<file path="src/rtl/pmem_pkg.sv">
// Shared types and constants for the program-memory port arbiter.
// Holds the response tag carried from grant (c0) to data return (c1).
package pmem_pkg;

    localparam int PMEM_ADDR_W = 15;
    localparam int PMEM_DATA_W = 32;

    typedef enum logic [1:0] {
        OWN_NONE  = 2'd0,
        OWN_FETCH = 2'd1,
        OWN_DBG   = 2'd2
    } pmem_owner_e;

    typedef struct packed {
        pmem_owner_e owner;
        logic        is_read;
        logic        err;
    } pmem_rsp_tag_t;

    // A byte address is in range only if every bit above the word index is zero.
    function automatic logic addr_in_range(input logic [31:0] addr, input int unsigned addr_w);
        return (addr >> (addr_w + 2)) == 32'd0;
    endfunction

endpackage

</file>
<file path="src/rtl/pmem_starve_ctr.sv">
// Saturating count of consecutive cycles the debug port asked and lost.
// When the count reaches the limit, debug is forced to win the next request.
module pmem_starve_ctr #(
    parameter int STARVE_LIMIT = 4
) (
    input  logic clk,
    input  logic reset_n,
    input  logic dbg_req,
    input  logic dbg_gnt,
    output logic force_dbg
);

    localparam logic [3:0] LIMIT = 4'(STARVE_LIMIT);

    logic [3:0] starve_cnt;

    always_ff @(posedge clk) begin
        if (!reset_n) begin
            starve_cnt <= 4'd0;
        end else if (dbg_req && !dbg_gnt) begin
            if (starve_cnt != LIMIT) begin
                starve_cnt <= starve_cnt + 4'd1;
            end
        end else begin
            starve_cnt <= 4'd0;
        end
    end

    assign force_dbg = dbg_req && (starve_cnt == LIMIT);

endmodule

</file>
<file path="src/rtl/pmem_port_arbiter.sv">
// Shares a single-port program memory between instruction fetch (priority)
// and a debug/loader port, routing range-checked read data back one cycle later.
module pmem_port_arbiter
    import pmem_pkg::*;
#(
    parameter int ADDR_W       = PMEM_ADDR_W,
    parameter int DATA_W       = PMEM_DATA_W,
    parameter int STARVE_LIMIT = 4
) (
    input  logic              clk,
    input  logic              reset_n,
    input  logic              fetch_req_c0,
    input  logic [31:0]       fetch_addr_c0,
    output logic              fetch_gnt_c0,
    output logic              fetch_rvalid_c1,
    output logic [DATA_W-1:0] fetch_rdata_c1,
    output logic              fetch_err_c1,
    input  logic              dbg_req_c0,
    input  logic              dbg_we_c0,
    input  logic [31:0]       dbg_addr_c0,
    input  logic [DATA_W-1:0] dbg_wdata_c0,
    output logic              dbg_gnt_c0,
    output logic              dbg_rvalid_c1,
    output logic [DATA_W-1:0] dbg_rdata_c1,
    output logic              dbg_err_c1,
    output logic              mem_en_c0,
    output logic              mem_we_c0,
    output logic [ADDR_W-1:0] mem_addr_c0,
    output logic [DATA_W-1:0] mem_wdata_c0,
    input  logic [DATA_W-1:0] mem_rdata_c1
);

    logic          force_dbg;
    logic          fetch_in_range;
    logic          dbg_in_range;
    pmem_rsp_tag_t tag_c1;

    pmem_starve_ctr #(
        .STARVE_LIMIT(STARVE_LIMIT)
    ) u_starve_ctr (
        .clk      (clk),
        .reset_n  (reset_n),
        .dbg_req  (dbg_req_c0),
        .dbg_gnt  (dbg_gnt_c0),
        .force_dbg(force_dbg)
    );

    assign fetch_in_range = addr_in_range(fetch_addr_c0, ADDR_W);
    assign dbg_in_range   = addr_in_range(dbg_addr_c0, ADDR_W);

    // Grants are gated by reset so nothing reaches memory while held in reset.
    assign dbg_gnt_c0   = reset_n && dbg_req_c0 && (!fetch_req_c0 || force_dbg);
    assign fetch_gnt_c0 = reset_n && fetch_req_c0 && !dbg_gnt_c0;

    assign mem_en_c0    = (fetch_gnt_c0 && fetch_in_range) || (dbg_gnt_c0 && dbg_in_range);
    assign mem_we_c0    = dbg_gnt_c0 && dbg_we_c0 && dbg_in_range;
    assign mem_addr_c0  = dbg_gnt_c0 ? dbg_addr_c0[ADDR_W+1:2] : fetch_addr_c0[ADDR_W+1:2];
    assign mem_wdata_c0 = dbg_wdata_c0;

    always_ff @(posedge clk) begin
        if (!reset_n) begin
            tag_c1 <= '0;
        end else if (dbg_gnt_c0) begin
            tag_c1.owner   <= OWN_DBG;
            tag_c1.is_read <= !dbg_we_c0;
            tag_c1.err     <= !dbg_in_range;
        end else if (fetch_gnt_c0) begin
            tag_c1.owner   <= OWN_FETCH;
            tag_c1.is_read <= 1'b1;
            tag_c1.err     <= !fetch_in_range;
        end else begin
            tag_c1 <= '0;
        end
    end

    // Read data is zeroed unless it belongs to a valid, in-range read.
    assign fetch_rvalid_c1 = (tag_c1.owner == OWN_FETCH);
    assign fetch_err_c1    = fetch_rvalid_c1 && tag_c1.err;
    assign fetch_rdata_c1  = (fetch_rvalid_c1 && !tag_c1.err) ? mem_rdata_c1 : '0;

    assign dbg_rvalid_c1 = (tag_c1.owner == OWN_DBG) && tag_c1.is_read;
    assign dbg_err_c1    = (tag_c1.owner == OWN_DBG) && tag_c1.err;
    assign dbg_rdata_c1  = (dbg_rvalid_c1 && !tag_c1.err) ? mem_rdata_c1 : '0;

endmodule

</file>
<file path="config.mk">
export PLATFORM = asap7
export DESIGN_NAME = pmem_port_arbiter
export DESIGN_NICKNAME = d
export VERILOG_FILES = /design/src/rtl/pmem_pkg.sv /design/src/rtl/pmem_starve_ctr.sv /design/src/rtl/pmem_port_arbiter.sv
export SDC_FILE = /design/constraint.sdc
export NUM_CORES = 1
export LEC_CHECK = 0
export ABC_CLOCK_PERIOD_IN_PS = 640
export BUFFER_PORTS_ARGS = -buffer_cell BUFx4_ASAP7_75t_R
export CAP_MARGIN = 25
export CORE_ASPECT_RATIO = 1.1
export CORE_UTILIZATION = 32
export CORNER = TC
export CTS_CLUSTER_SIZE = 20
export DETAILED_ROUTE_END_ITERATION = 8
export GPL_TIMING_DRIVEN = 0
export PLACE_DENSITY = 0.86
export SYNTH_ARGS = -nofsm -noshare
export SYNTH_HDL_FRONTEND = slang
export SYNTH_HIERARCHICAL = 1
export SYNTH_MINIMUM_KEEP_SIZE = 0
export SYNTH_SLANG_ARGS = --single-unit
</file>
<file path="constraint.sdc">
# times in ps, capacitances in fF
create_clock -name clk -period 640 [get_ports clk]
set_input_delay 128 -clock clk [delete_from_list [all_inputs] [get_ports clk]]
set_output_delay 128 -clock clk [all_outputs]
set_load 0.5 [all_outputs]
</file>
After elaboration in Yosys (flattened, before gate mapping)
Cells that the tools add are included.
- input port bits: 133
- output and inout bits: 119
- register bits: 8
- multiplexer cells: 5
- equality and inequality tests: 4
- reduce and logical (&&, ||, !) cells: 27
- bitwise operators: 1
- add/sub/neg operators: 1
- operators with widths (operator ; number):
    $logic_not 32->1 ; 2
    $mux 32 ; 2
    $logic_and 1x1->1 ; 15
    $mux 15 ; 1
    $logic_not 1->1 ; 6
    $add 4x1->4 const B ; 1
    $eq 4x3->1 const B ; 1
    $mux 4 ; 1
    $ne 4x3->1 const B ; 1
    $mux 3 ; 1
    $eq 2x1->1 const B ; 1
    $eq 2x2->1 const B ; 1
    $logic_or 1x1->1 ; 2
    $reduce_and 2->1 ; 1
    $reduce_or 2->1 ; 1
    $not 1->1 ; 1

Logic depth before layout (Yosys ltp)
Gate-level depths: netlist (run 1).
- depth in word-level cells: 8
- depth in mapped cells: 9
- gate-level depth less buffers: 8

Hierarchy
The synthesis (run 1) kept the hierarchy.
- by module, submodules not included (module ; cells an instance ; times used ; area an instance (µm²)):
    pmem_port_arbiter ; 177 ; 1 ; 15.601
    pmem_starve_ctr ; 17 ; 1 ; 2.508

Worst setup path before layout (run 1)
No wires, ideal clock.
- path type: input-to-output
- from: input dbg_req_c0
- to: output mem_en_c0
- setup slack: 226.1 ps
- buffers on the path: 2
- stages: 7
- data arrival time: 285.9 ps
- cells stage by stage: AND5x1 INVx1 AO21x2 BUFx3 AND3x1 BUFx3 AO21x1
- cells in the longest elaborated chain, start to end: 7
- RTL lines (element ; RTL line ; text):
    from (decl) ; pmem_port_arbiter.sv:18 ; input logic dbg_req_c0,
    $logic_and 1x1->1 ; pmem_starve_ctr.sv:29 ; assign force_dbg = dbg_req && (starve_cnt == LIMIT);
    $logic_or 1x1->1 ; pmem_port_arbiter.sv:52 ; assign dbg_gnt_c0 = reset_n && dbg_req_c0 && (!fetch_req_c0 || force_dbg);
    $logic_and 1x1->1 * ; pmem_port_arbiter.sv:52 ;
    $logic_not 1->1 * ; pmem_port_arbiter.sv:53 ; assign fetch_gnt_c0 = reset_n && fetch_req_c0 && !dbg_gnt_c0;
    $logic_and 1x1->1 * ; pmem_port_arbiter.sv:53 ;
    via fetch_gnt_c0 ; pmem_port_arbiter.sv:14 ; output logic fetch_gnt_c0,
    $logic_and 1x1->1 * ; pmem_port_arbiter.sv:55 ; assign mem_en_c0 = (fetch_gnt_c0 && fetch_in_range) || (dbg_gnt_c0 && dbg_in_range);
    $logic_or 1x1->1 * ; pmem_port_arbiter.sv:55 ;
    to (decl) ; pmem_port_arbiter.sv:26 ; output logic mem_en_c0,
Mark *: on every way through the listed nets, which the timed path passes. The rest lies on a longest branch.

Worst setup path after layout (run 1)
- from: input dbg_req_c0
- to: output mem_en_c0
- cells in the longest elaborated chain, start to end: 7
- RTL lines (element ; RTL line ; text):
    $logic_and 1x1->1 * ; pmem_starve_ctr.sv:29 ;
    via force_dbg ; pmem_port_arbiter.sv:33 ; logic force_dbg;
    $logic_or 1x1->1 * ; pmem_port_arbiter.sv:52 ;
    $logic_and 1x1->1 * ; pmem_port_arbiter.sv:52 ;
    $logic_not 1->1 ; pmem_port_arbiter.sv:53 ;
    $logic_and 1x1->1 ; pmem_port_arbiter.sv:53 ;
    $logic_and 1x1->1 ; pmem_port_arbiter.sv:55 ;
    $logic_or 1x1->1 * ; pmem_port_arbiter.sv:55 ;
Marks and branches as above.

==> reports/qor.yml, run 1 <==
logic_synthesis:
  syn_inst: 194
  avgSynthCellArea_um2: 0.0933
  ys_seq_elements: 8
  synth_area_um2: 18.1
  yosysWarningCount: 33
  synth_area_leader_cell: "AND2x2"
  synthTopCellsByCount: "50 x AND2x2, 43 x BUFx2, 40 x AND3x1"
  synth_area_leaders: "AND2x2 24%, AND3x1 19%, BUFx2 17%, DFFHQNx1 13%, AO21x1 8.2%"
  synth_most_common_cell: "AND2x2"
  synthFlopType: "DFFHQNx1"
  synthArstFlopShare: 0
  ys_types: 22
  ys_seq_area_frac: 0.129
  syn_nets: 327
  synth_top_area_frac: 0.242
power_and_ir_drop:
  clockPowerShare: 0.132
  ir_worst_vdd_v: 0.000553
  p_sw_frac: 0.246
  pwr-share-seq: 0.222
  finalPower_mw: 0.0721
  intPower_mw: 0.0543
  p_per_area_nw_per_um2: 1720
  power_frac_comb: 0.646
  power_leakage_nw: 51.6
  p_switching_mw: 0.0177
finish:
  diodes: 0
  fin_cells: 468
  final_core_util: 0.778
  drive_above_1_share: 0.784
  syn_to_final_growth_pct: 131
  final_area_um2: 41.9
  final_nets: 547
placed_design:
  placed_cells: 465
  dpl_cell_area_um2: 41.7
  dp_slack_ps: 169
  gp_congestion: 0.597
  hpwl_um: 818
  io_buffers: 215
min_path:
  hold_class: "reg -> reg"
routing:
  vias: 2649
  m4_length_um: 183
  final_antenna_net_count: 0
  top_layer: "M5"
  route.m3.wl_um: 316
  drc: 0
  dr.pass1.iters: 4
  wl_per_cell_um: 1.84
  drt_wl_total_um: 863
  first_iter_violations: 14
  wl_m2_um: 284
  viasPerCell: 5.66
sta:
  maxSlewViolCount: 0
  finalSetupViolations: 0
  fin_setup_tns_ps: 0
  hold_ws_ps: 73.4
  tightestPinTransition_ps: 53.2
  timing.final.crit_share: 0.737
  setup_ws_ps: 168
  fin_crit_ps: 472
  hold_viol: 0
  fin_worst_skew_ps: 2.20
  slew_headroom: 0.834
  rsz0062_at_grt: "no"
  fmax_ghz: 2.12
clocking:
  clkSlewWorstSetupHoldPaths_ps: 15
  root_buffer: "BUFx2"
  ctsHoldBuffers: 0
  cts_sinks: 8
  cts_tree: "done"
  clock_latency_ps: 37
  cts_resized: 0
  cts_inserted_buffers: 3
  htree_num_levels: 1
  cts_buffer_depth: 2
  cts_setup_buffers: 0
setup_path:
  slowest_stage: "AND5x1"
  crit_path_max_fanout: 10
  crit_path_start_kind: "primary input"
  crit_chain: "BUFx4, AND5x1, INVx1, AO21x2, BUFx3, AND3x1, BUFx3, AO21x1, BUFx4"
  worstSetupEndpointType: "output port"
  critPathMaxStageDelay_ps: 42
  arrival_ps: 344
  crit_required_ps: 512
  critPathKind: "in -> out"
run_status:
  status: "finished clean"
global_routing:
  grt_pass1_vias: 2707
  overflow: 0
  grt_max_degree: 12
  track_usage: 0.113
  grt_pass1_wl_um: 1310
floorplanning:
  rows: 28
  io_pins: 252
  fp.dieArea_um2: 90.7
  start_util: 0.336
  dieHeight_um: 9.89
  coreArea_um2: 53.9
  die_w_um: 9.17
run:
  max_cap_violations: 0
worst max-delay path, delay by kind of cell:
family / cells / cell delay (ps)
buf+inv: 5 / 103
simple gates: 2 / 63
compound gates: 2 / 48
state kept, by name (all words and copies together), names as in the netlist:
signal / cells
tag_c1: 4
u_starve_ctr/starve_cnt: 4
per-layer routing:
metal / GRT usage / vias up
M3: 0.190 / 311
M5: 0.0568 / 0
M6: 0 / 0
M1: - / 1048
M7: 0 / -
M4: 0.0958 / 96
M2: 0.219 / 1194
cell families after synthesis:
family                 synth area share
AO/OA/AOI/OAI                     0.112
AND/OR/NAND/NOR                   0.529
buffers and inverters             0.213
flip-flops                        0.129
XOR/XNOR                         0.0177
final cells by class:
| cell class | instances | area (µm²) |
|---|---|---|
| Buffer | 46 | 3.40 |
| Clock buffer | 3 | 0.219 |
| Fill cell | 311 | 12.0 |
| Inverter | 10 | 0.452 |
| Multi-Input combinational cell | 130 | 11.9 |
| Sequential cell | 8 | 2.33 |
| Tap cell | 56 | 1.63 |
| Timing Repair Buffer | 215 | 21.9 |
worst paths after layout:
check	start	endpoint	slack, ps	depth (start not counted)
worst max register to register	u_starve_ctr/starve_cnt[1]$_SDFFE_PN0P_	u_starve_ctr/starve_cnt[0]$_SDFFE_PN0P_	357	8
worst min-delay path	u_starve_ctr/starve_cnt[2]$_SDFFE_PN0P_	u_starve_ctr/starve_cnt[2]$_SDFFE_PN0P_	73	2
worst max-delay path	dbg_req_c0	mem_en_c0	168	9
worst min register to register	u_starve_ctr/starve_cnt[2]$_SDFFE_PN0P_	u_starve_ctr/starve_cnt[2]$_SDFFE_PN0P_	73	2
power groups by stage:
stage / registers, mW / clock network, mW / logic [mW]
floorplan: 0.0164 / 0 / 0.0145
global placement: 0.0164 / 0 / 0.0464
detailed placement: 0.0164 / 0 / 0.0468
CTS: 0.0160 / 0.00954 / 0.0468
global route: 0.0160 / 0.00998 / 0.0483
finish: 0.0160 / 0.00951 / 0.0465
cells in the final DEF, fill, tap and decap left out, drive strengths merged:
cell type / count
OA21: 1
NOR2: 1
AND3: 40
BUF: 264
NOR3: 1
OR2: 1
NAND2: 2
OA211: 1
DFFHQN: 8
AO21: 19
OAI21: 1
OR3: 1
AND2: 51
OR4: 6
OR5: 2
INV: 10
XOR2: 2
AND5: 1
(Power assumes the default switching activity.)
==> run 2, diff against run 1 <==
--- a/config.mk
+++ b/config.mk
@@ -5,16 +5,16 @@
 export SDC_FILE = /design/constraint.sdc
 export NUM_CORES = 1
 export LEC_CHECK = 0
-export ABC_CLOCK_PERIOD_IN_PS = 640
+export ABC_CLOCK_PERIOD_IN_PS = 380
 export BUFFER_PORTS_ARGS = -buffer_cell BUFx4_ASAP7_75t_R
 export CAP_MARGIN = 25
 export CORE_ASPECT_RATIO = 1.1
-export CORE_UTILIZATION = 32
+export CORE_UTILIZATION = 27
 export CORNER = TC
 export CTS_CLUSTER_SIZE = 20
 export DETAILED_ROUTE_END_ITERATION = 8
 export GPL_TIMING_DRIVEN = 0
-export PLACE_DENSITY = 0.86
+export PLACE_DENSITY = 0.77
 export SYNTH_ARGS = -nofsm -noshare
 export SYNTH_HDL_FRONTEND = slang
 export SYNTH_HIERARCHICAL = 1
==> constraint.sdc (replaced) <==
# times in ps, capacitances in fF
create_clock -name clk -period 380 [get_ports clk]
set_input_delay 76 -clock clk [delete_from_list [all_inputs] [get_ports clk]]
set_output_delay 76 -clock clk [all_outputs]
set_load 0.5 [all_outputs]
==> run 2 against run 1 <==
  * Routed wire length grew 0.93%
  * Utilization fell by 12 points
  * Die area up 15%
  * Worst setup slack worse by 160 ps
  * Hold slack worse by 9.1 ps
  * Register-to-register slack got worse by 250 ps
  * Combinational power rose by 70%
==> reports/qor.yml, run 2 (synthesis gave the netlist of run 1 again) <==
clocking:
  root_buffer: "BUFx2"
  clkSlewWorstSetupHoldPaths_ps: 15
  cts_sinks: 8
  cts_resized: 0
  cts_tree: "done"
  htree_num_levels: 1
  clock_latency_ps: 37
  cts_inserted_buffers: 3
  cts_buffer_depth: 2
  ctsHoldBuffers: 0
finish:
  final_nets: 552
  mostFrequentLayoutCells: "215 x BUFx4, 50 x AND2x2, 46 x BUFx2"
  mostFrequentLayoutCell: "BUFx4"
  drive_above_1_share: 0.787
  syn_to_final_growth_pct: 135
  diodes: 0
  final_core_util: 0.653
  reg_top3: "tag_c1: 4 flops, u_starve_ctr/starve_cnt: 4 flops"
setup_path:
  crit_start: "u_starve_ctr/starve_cnt[2]$_SDFFE_PN0P_"
  crit_path_max_fanout: 10
  critPathKind: "reg -> out"
  r2r-end: "u_starve_ctr/starve_cnt[0]$_SDFFE_PN0P_"
  arrival_ps: 292
  crit_path_start_kind: "register"
  r2r_setup_slack_ps: 112
  crit_required_ps: 304
  worstSetupEndpointType: "output port"
  worstReg2RegStart: "u_starve_ctr/starve_cnt[2]$_SDFFE_PN0P_"
  reg2reg_depth: 9
  cp-endpoint: "mem_en_c0"
run_status:
  status: "finished clean"
power_and_ir_drop:
  power_leakage_nw: 52.5
  p_sw_frac: 0.245
  p_per_area_nw_per_um2: 2860
  p_switching_mw: 0.0298
  clockPowerShare: 0.131
  ir_worst_vdd_v: 0.000812
  intPower_mw: 0.0918
  power_frac_comb: 0.650
  pwr-share-seq: 0.219
sta:
  fin_crit_ps: 368
  slew_headroom: 0.865
  timing.final.crit_share: 0.968
  fmax_ghz: 2.72
  hold_viol: 0
  tightestPinTransition_ps: 43.3
  finalSetupViolations: 0
  fin_worst_skew_ps: 2.35
  fin_setup_tns_ps: 0
  maxSlewViolCount: 0
  rsz0062_at_grt: "no"
global_routing:
  track_usage: 0.0998
  grt_pass1_wl_um: 1330
  grt_pass1_vias: 2701
  grt_max_degree: 12
  overflow: 0
floorplanning:
  fp.dieArea_um2: 104
  die_w_um: 9.81
  io_pins: 252
  start_util: 0.278
  dieHeight_um: 10.6
  rows: 31
  coreArea_um2: 65.1
routing:
  vias: 2639
  final_antenna_net_count: 0
  wl_per_cell_um: 1.82
  viasPerCell: 5.51
  dr.pass1.iters: 2
  first_iter_violations: 27
  drt_wl_total_um: 871
  drc: 0
placed_design:
  hpwl_um: 805
  io_buffers: 215
  gp_congestion: 0.577
run:
  max_cap_violations: 0
min_path:
  hold_class: "in -> reg"
## run 2: cell count changes in the layout (fill, tap and decap cells not counted)
cell   previous run  this run
BUFx3             3         8
## run 2: routing by layer
layer,routed length [µm],global-route usage
M7,0,0
M6,0,0
M4,169,0.0722
M3,333,0.172
M5,85,0.0572
M2,282,0.193
## run 2: final cells by class
class                   count  area, µm²
flip-flops and latches      8       2.33
clock buffers               3      0.219
fillers                   395       22.6
repair buffers            220       22.4
multi-input cells         130       11.9
inverters                  10      0.452
well taps                  62       1.81
plain buffers              46       3.40
## run 2: worst min path at each step
stage | from | end | slack [ps] | depth (start not counted)
after floorplan | u_starve_ctr/starve_cnt[2]$_SDFFE_PN0P_ | u_starve_ctr/starve_cnt[2]$_SDFFE_PN0P_ | 70 | 2
after global placement | u_starve_ctr/starve_cnt[2]$_SDFFE_PN0P_ | u_starve_ctr/starve_cnt[2]$_SDFFE_PN0P_ | 72 | 2
after detailed placement | u_starve_ctr/starve_cnt[2]$_SDFFE_PN0P_ | u_starve_ctr/starve_cnt[2]$_SDFFE_PN0P_ | 75 | 2
after CTS | fetch_req_c0 | tag_c1[2]$_SDFF_PP0_ | 64 | 2
after global routing | fetch_req_c0 | tag_c1[2]$_SDFF_PP0_ | 63 | 2
final | fetch_req_c0 | tag_c1[2]$_SDFF_PP0_ | 64 | 2
## run 2: what timing repair did
item / CTS / global route
endpoints found under the setup margin: 10 / 7
setup buffers: 3 / 2
endpoints found under the hold margin: 0 / 0
## run 2: through the flow
step | hold WS (ps) | total power [mW] | setup slack [ps] | cell area, µm² | cells
floorplan | 69.8 | 0.0520 | 70.1 | 18.1 | 194
detailed placement | 75.3 | 0.106 | 13.4 | 41.9 | 471
CTS | 63.7 | 0.122 | 8.29 | 42.3 | 477
global placement | 72.1 | 0.106 | 14.0 | 41.9 | 471
finish | 64.4 | 0.122 | 12.3 | 42.5 | 479
global route | 62.5 | 0.126 | 0.612 | 42.5 | 479
## run 2: power by group through the flow
| stage | sequential (mW) | clock (mW) | combinational (mW) |
|---|---|---|---|
| after floorplan | 0.0276 | 0 | 0.0244 |
| after global placement | 0.0277 | 0 | 0.0780 |
| after detailed placement | 0.0277 | 0 | 0.0787 |
| after CTS | 0.0267 | 0.0160 | 0.0796 |
| after global routing | 0.0267 | 0.0171 | 0.0824 |
| final | 0.0267 | 0.0159 | 0.0790 |
## run 2: critical path: stages (launching register included)
cell      delay (ps)
DFFHQNx1          55
INVx1             12
AND5x1            36
INVx1              9
AO21x2            27
BUFx3             27
AND3x1            21
BUFx3             20
AO21x1            21
BUFx4             25
==> run 3, diff against run 2 <==
--- a/config.mk
+++ b/config.mk
@@ -11,6 +11,7 @@
 export CORE_ASPECT_RATIO = 1.1
 export CORE_UTILIZATION = 27
 export CORNER = TC
+export CTS_BUF_LIST = BUFx16f_ASAP7_75t_R
 export CTS_CLUSTER_SIZE = 20
 export DETAILED_ROUTE_END_ITERATION = 8
 export GPL_TIMING_DRIVEN = 0
==> run 3 against run 2 <==
  * Flip-flop and latch count stayed put
  * Critical path type unchanged
  * Highest routed layer unchanged
  * First-iteration DRC count grew 52%
  * Largest cell class unchanged
  * Critical endpoint unchanged
  * Largest power group unchanged
  * Sequential power grew 1%
  * Global-route usage fell by 0.069 points
  * Hold slack better by 4.7 ps
==> reports/qor.yml, run 3 (synthesis gave the netlist of run 1 again) <==
run_status:
  status: "finished clean"
floorplanning:
  rows: 31
  die_w_um: 9.81
  coreArea_um2: 65.1
  dieHeight_um: 10.6
  fp.dieArea_um2: 104
  start_util: 0.278
  io_pins: 252
placed_design:
  hpwl_um: 805
  io_buffers: 215
  dp_slack_ps: 13.4
  dpl_cell_area_um2: 41.9
  gp_congestion: 0.577
power_and_ir_drop:
  ir_worst_vdd_v: 0.00201
  power_leakage_nw: 53.8
  p_per_area_nw_per_um2: 4000
global_routing:
  grt_pass1_vias: 2666
  track_usage: 0.0991
  grt_pass1_wl_um: 1320
  grt_max_degree: 12
  overflow: 0
clocking:
  cts_setup_buffers: 0
  cts_inserted_buffers: 3
  root_buffer: "BUFx16f"
  ctsHoldBuffers: 0
  clock_latency_ps: 34
  clkSlewWorstSetupHoldPaths_ps: 7
  cts_sinks: 8
  cts_tree: "done"
  cts_buffer_depth: 2
  cts_resized: 0
  htree_num_levels: 1
finish:
  drive_above_1_share: 0.787
  syn_to_final_growth_pct: 139
  reg_top3: "tag_c1: 4 flops, u_starve_ctr/starve_cnt: 4 flops"
  mostFrequentLayoutCell: "BUFx4"
  n_fill_cell: 392
  final_area_um2: 43.3
  diodes: 0
  final_nets: 552
  mostFrequentLayoutCells: "215 x BUFx4, 50 x AND2x2, 43 x BUFx2"
  multi_input_area_um2: 11.9
  regArea_um2: 2.33
setup_path:
  cpMostUsedCell: "BUFx3"
  crit_path_start_kind: "register"
  crit_chain: "AND5x1, INVx1, AO21x2, BUFx3, AND3x1, BUFx3, AO21x1, BUFx4"
  reg2reg_depth: 8
  slowest_stage: "DFFHQNx1"
  critPathMaxStageDelay_ps: 60
  arrival_ps: 291
  worstSetupEndpointType: "output port"
  crit_required_ps: 304
  r2r_setup_slack_ps: 108
  worstReg2RegStart: "u_starve_ctr/starve_cnt[1]$_SDFFE_PN0P_"
  crit_path_max_fanout: 10
  critPathKind: "reg -> out"
  r2r-end: "u_starve_ctr/starve_cnt[0]$_SDFFE_PN0P_"
routing:
  dr.pass1.iters: 2
  first_iter_violations: 41
  viasPerCell: 5.49
  drc: 0
  final_antenna_net_count: 0
  drt_wl_total_um: 871
  wl_per_cell_um: 1.82
  vias: 2632
sta:
  finalSetupViolations: 0
  setup_ws_ps: 13.2
  fmax_ghz: 2.73
  slew_headroom: 0.865
  fin_setup_tns_ps: 0
  tightestPinTransition_ps: 43.2
  timing.final.crit_share: 0.965
  fin_crit_ps: 367
  fin_worst_skew_ps: 0.915
  hold_viol: 0
  rsz0062_at_grt: "no"
  maxSlewViolCount: 0
min_path:
  whs_endpoint: "tag_c1[2]$_SDFF_PP0_"
  min_from: "fetch_req_c0"
  min_delay_path_depth: 2
  hold_class: "in -> reg"
run:
  max_cap_violations: 0
## run 3: changes by cell type in the layout (fill, tap and decap cells not counted)
| cell | change |
|---|---|
| BUFx16f | +3 |
| BUFx2 | -3 |
## run 3: worst max path at each step
| stage | startpoint | to | slack, ps |
|---|---|---|---|
| floorplan | dbg_req_c0 | mem_en_c0 | 70 |
| global placement | dbg_req_c0 | mem_en_c0 | 14 |
| detailed placement | dbg_req_c0 | mem_addr_c0[7] | 13 |
| CTS | u_starve_ctr/starve_cnt[1]$_SDFFE_PN0P_ | mem_en_c0 | 2 |
| global route | u_starve_ctr/starve_cnt[1]$_SDFFE_PN0P_ | mem_addr_c0[10] | 2 |
| finish | u_starve_ctr/starve_cnt[1]$_SDFFE_PN0P_ | mem_en_c0 | 13 |
## run 3: area by class of cell
class                      instances  area share
sequential                         8      0.0539
multi-input combinational        130       0.276
clock buffer                       3      0.0222
tap                               62      0.0418
inverter                          10      0.0104
buffer                            46      0.0785
timing repair buffer             220       0.517
## run 3: where the power goes
| group | switching (mW) | total [mW] | internal, mW |
|---|---|---|---|
| clock network | 0.0124 | 0.0668 | 0.0543 |
| registers | 0.000679 | 0.0271 | 0.0264 |
| logic | 0.0213 | 0.0791 | 0.0578 |
## run 3: through the flow
| step | hold slack [ps] | instances | total power, mW | utilization |
|---|---|---|---|---|
| after detailed placement | 75.3 | 471 | 0.106 | 0.643 |
| after global placement | 72.1 | 471 | 0.106 | 0.643 |
| final | 69.0 | 479 | 0.173 | 0.665 |
| after global routing | 68.7 | 479 | 0.179 | 0.665 |
| after CTS | 68.8 | 474 | 0.173 | 0.658 |
| after floorplan | 69.8 | 194 | 0.0520 | - |
## run 3: critical path, delay by kind of cell, from the launching register on
| family | cells | cell delay, ps |
|---|---|---|
| buffers and inverters | 4 | 81 |
| and+or+nand+nor | 2 | 66 |
| AOI/OAI and AO/OA | 2 | 48 |
| DFF | 1 | 60 |
## run 3: metal layers
metal,wire length [µm],global-route usage
M2,290,0.194
M3,329,0.169
M4,165,0.0733
M5,86,0.0548
M6,0,0
M7,0,0
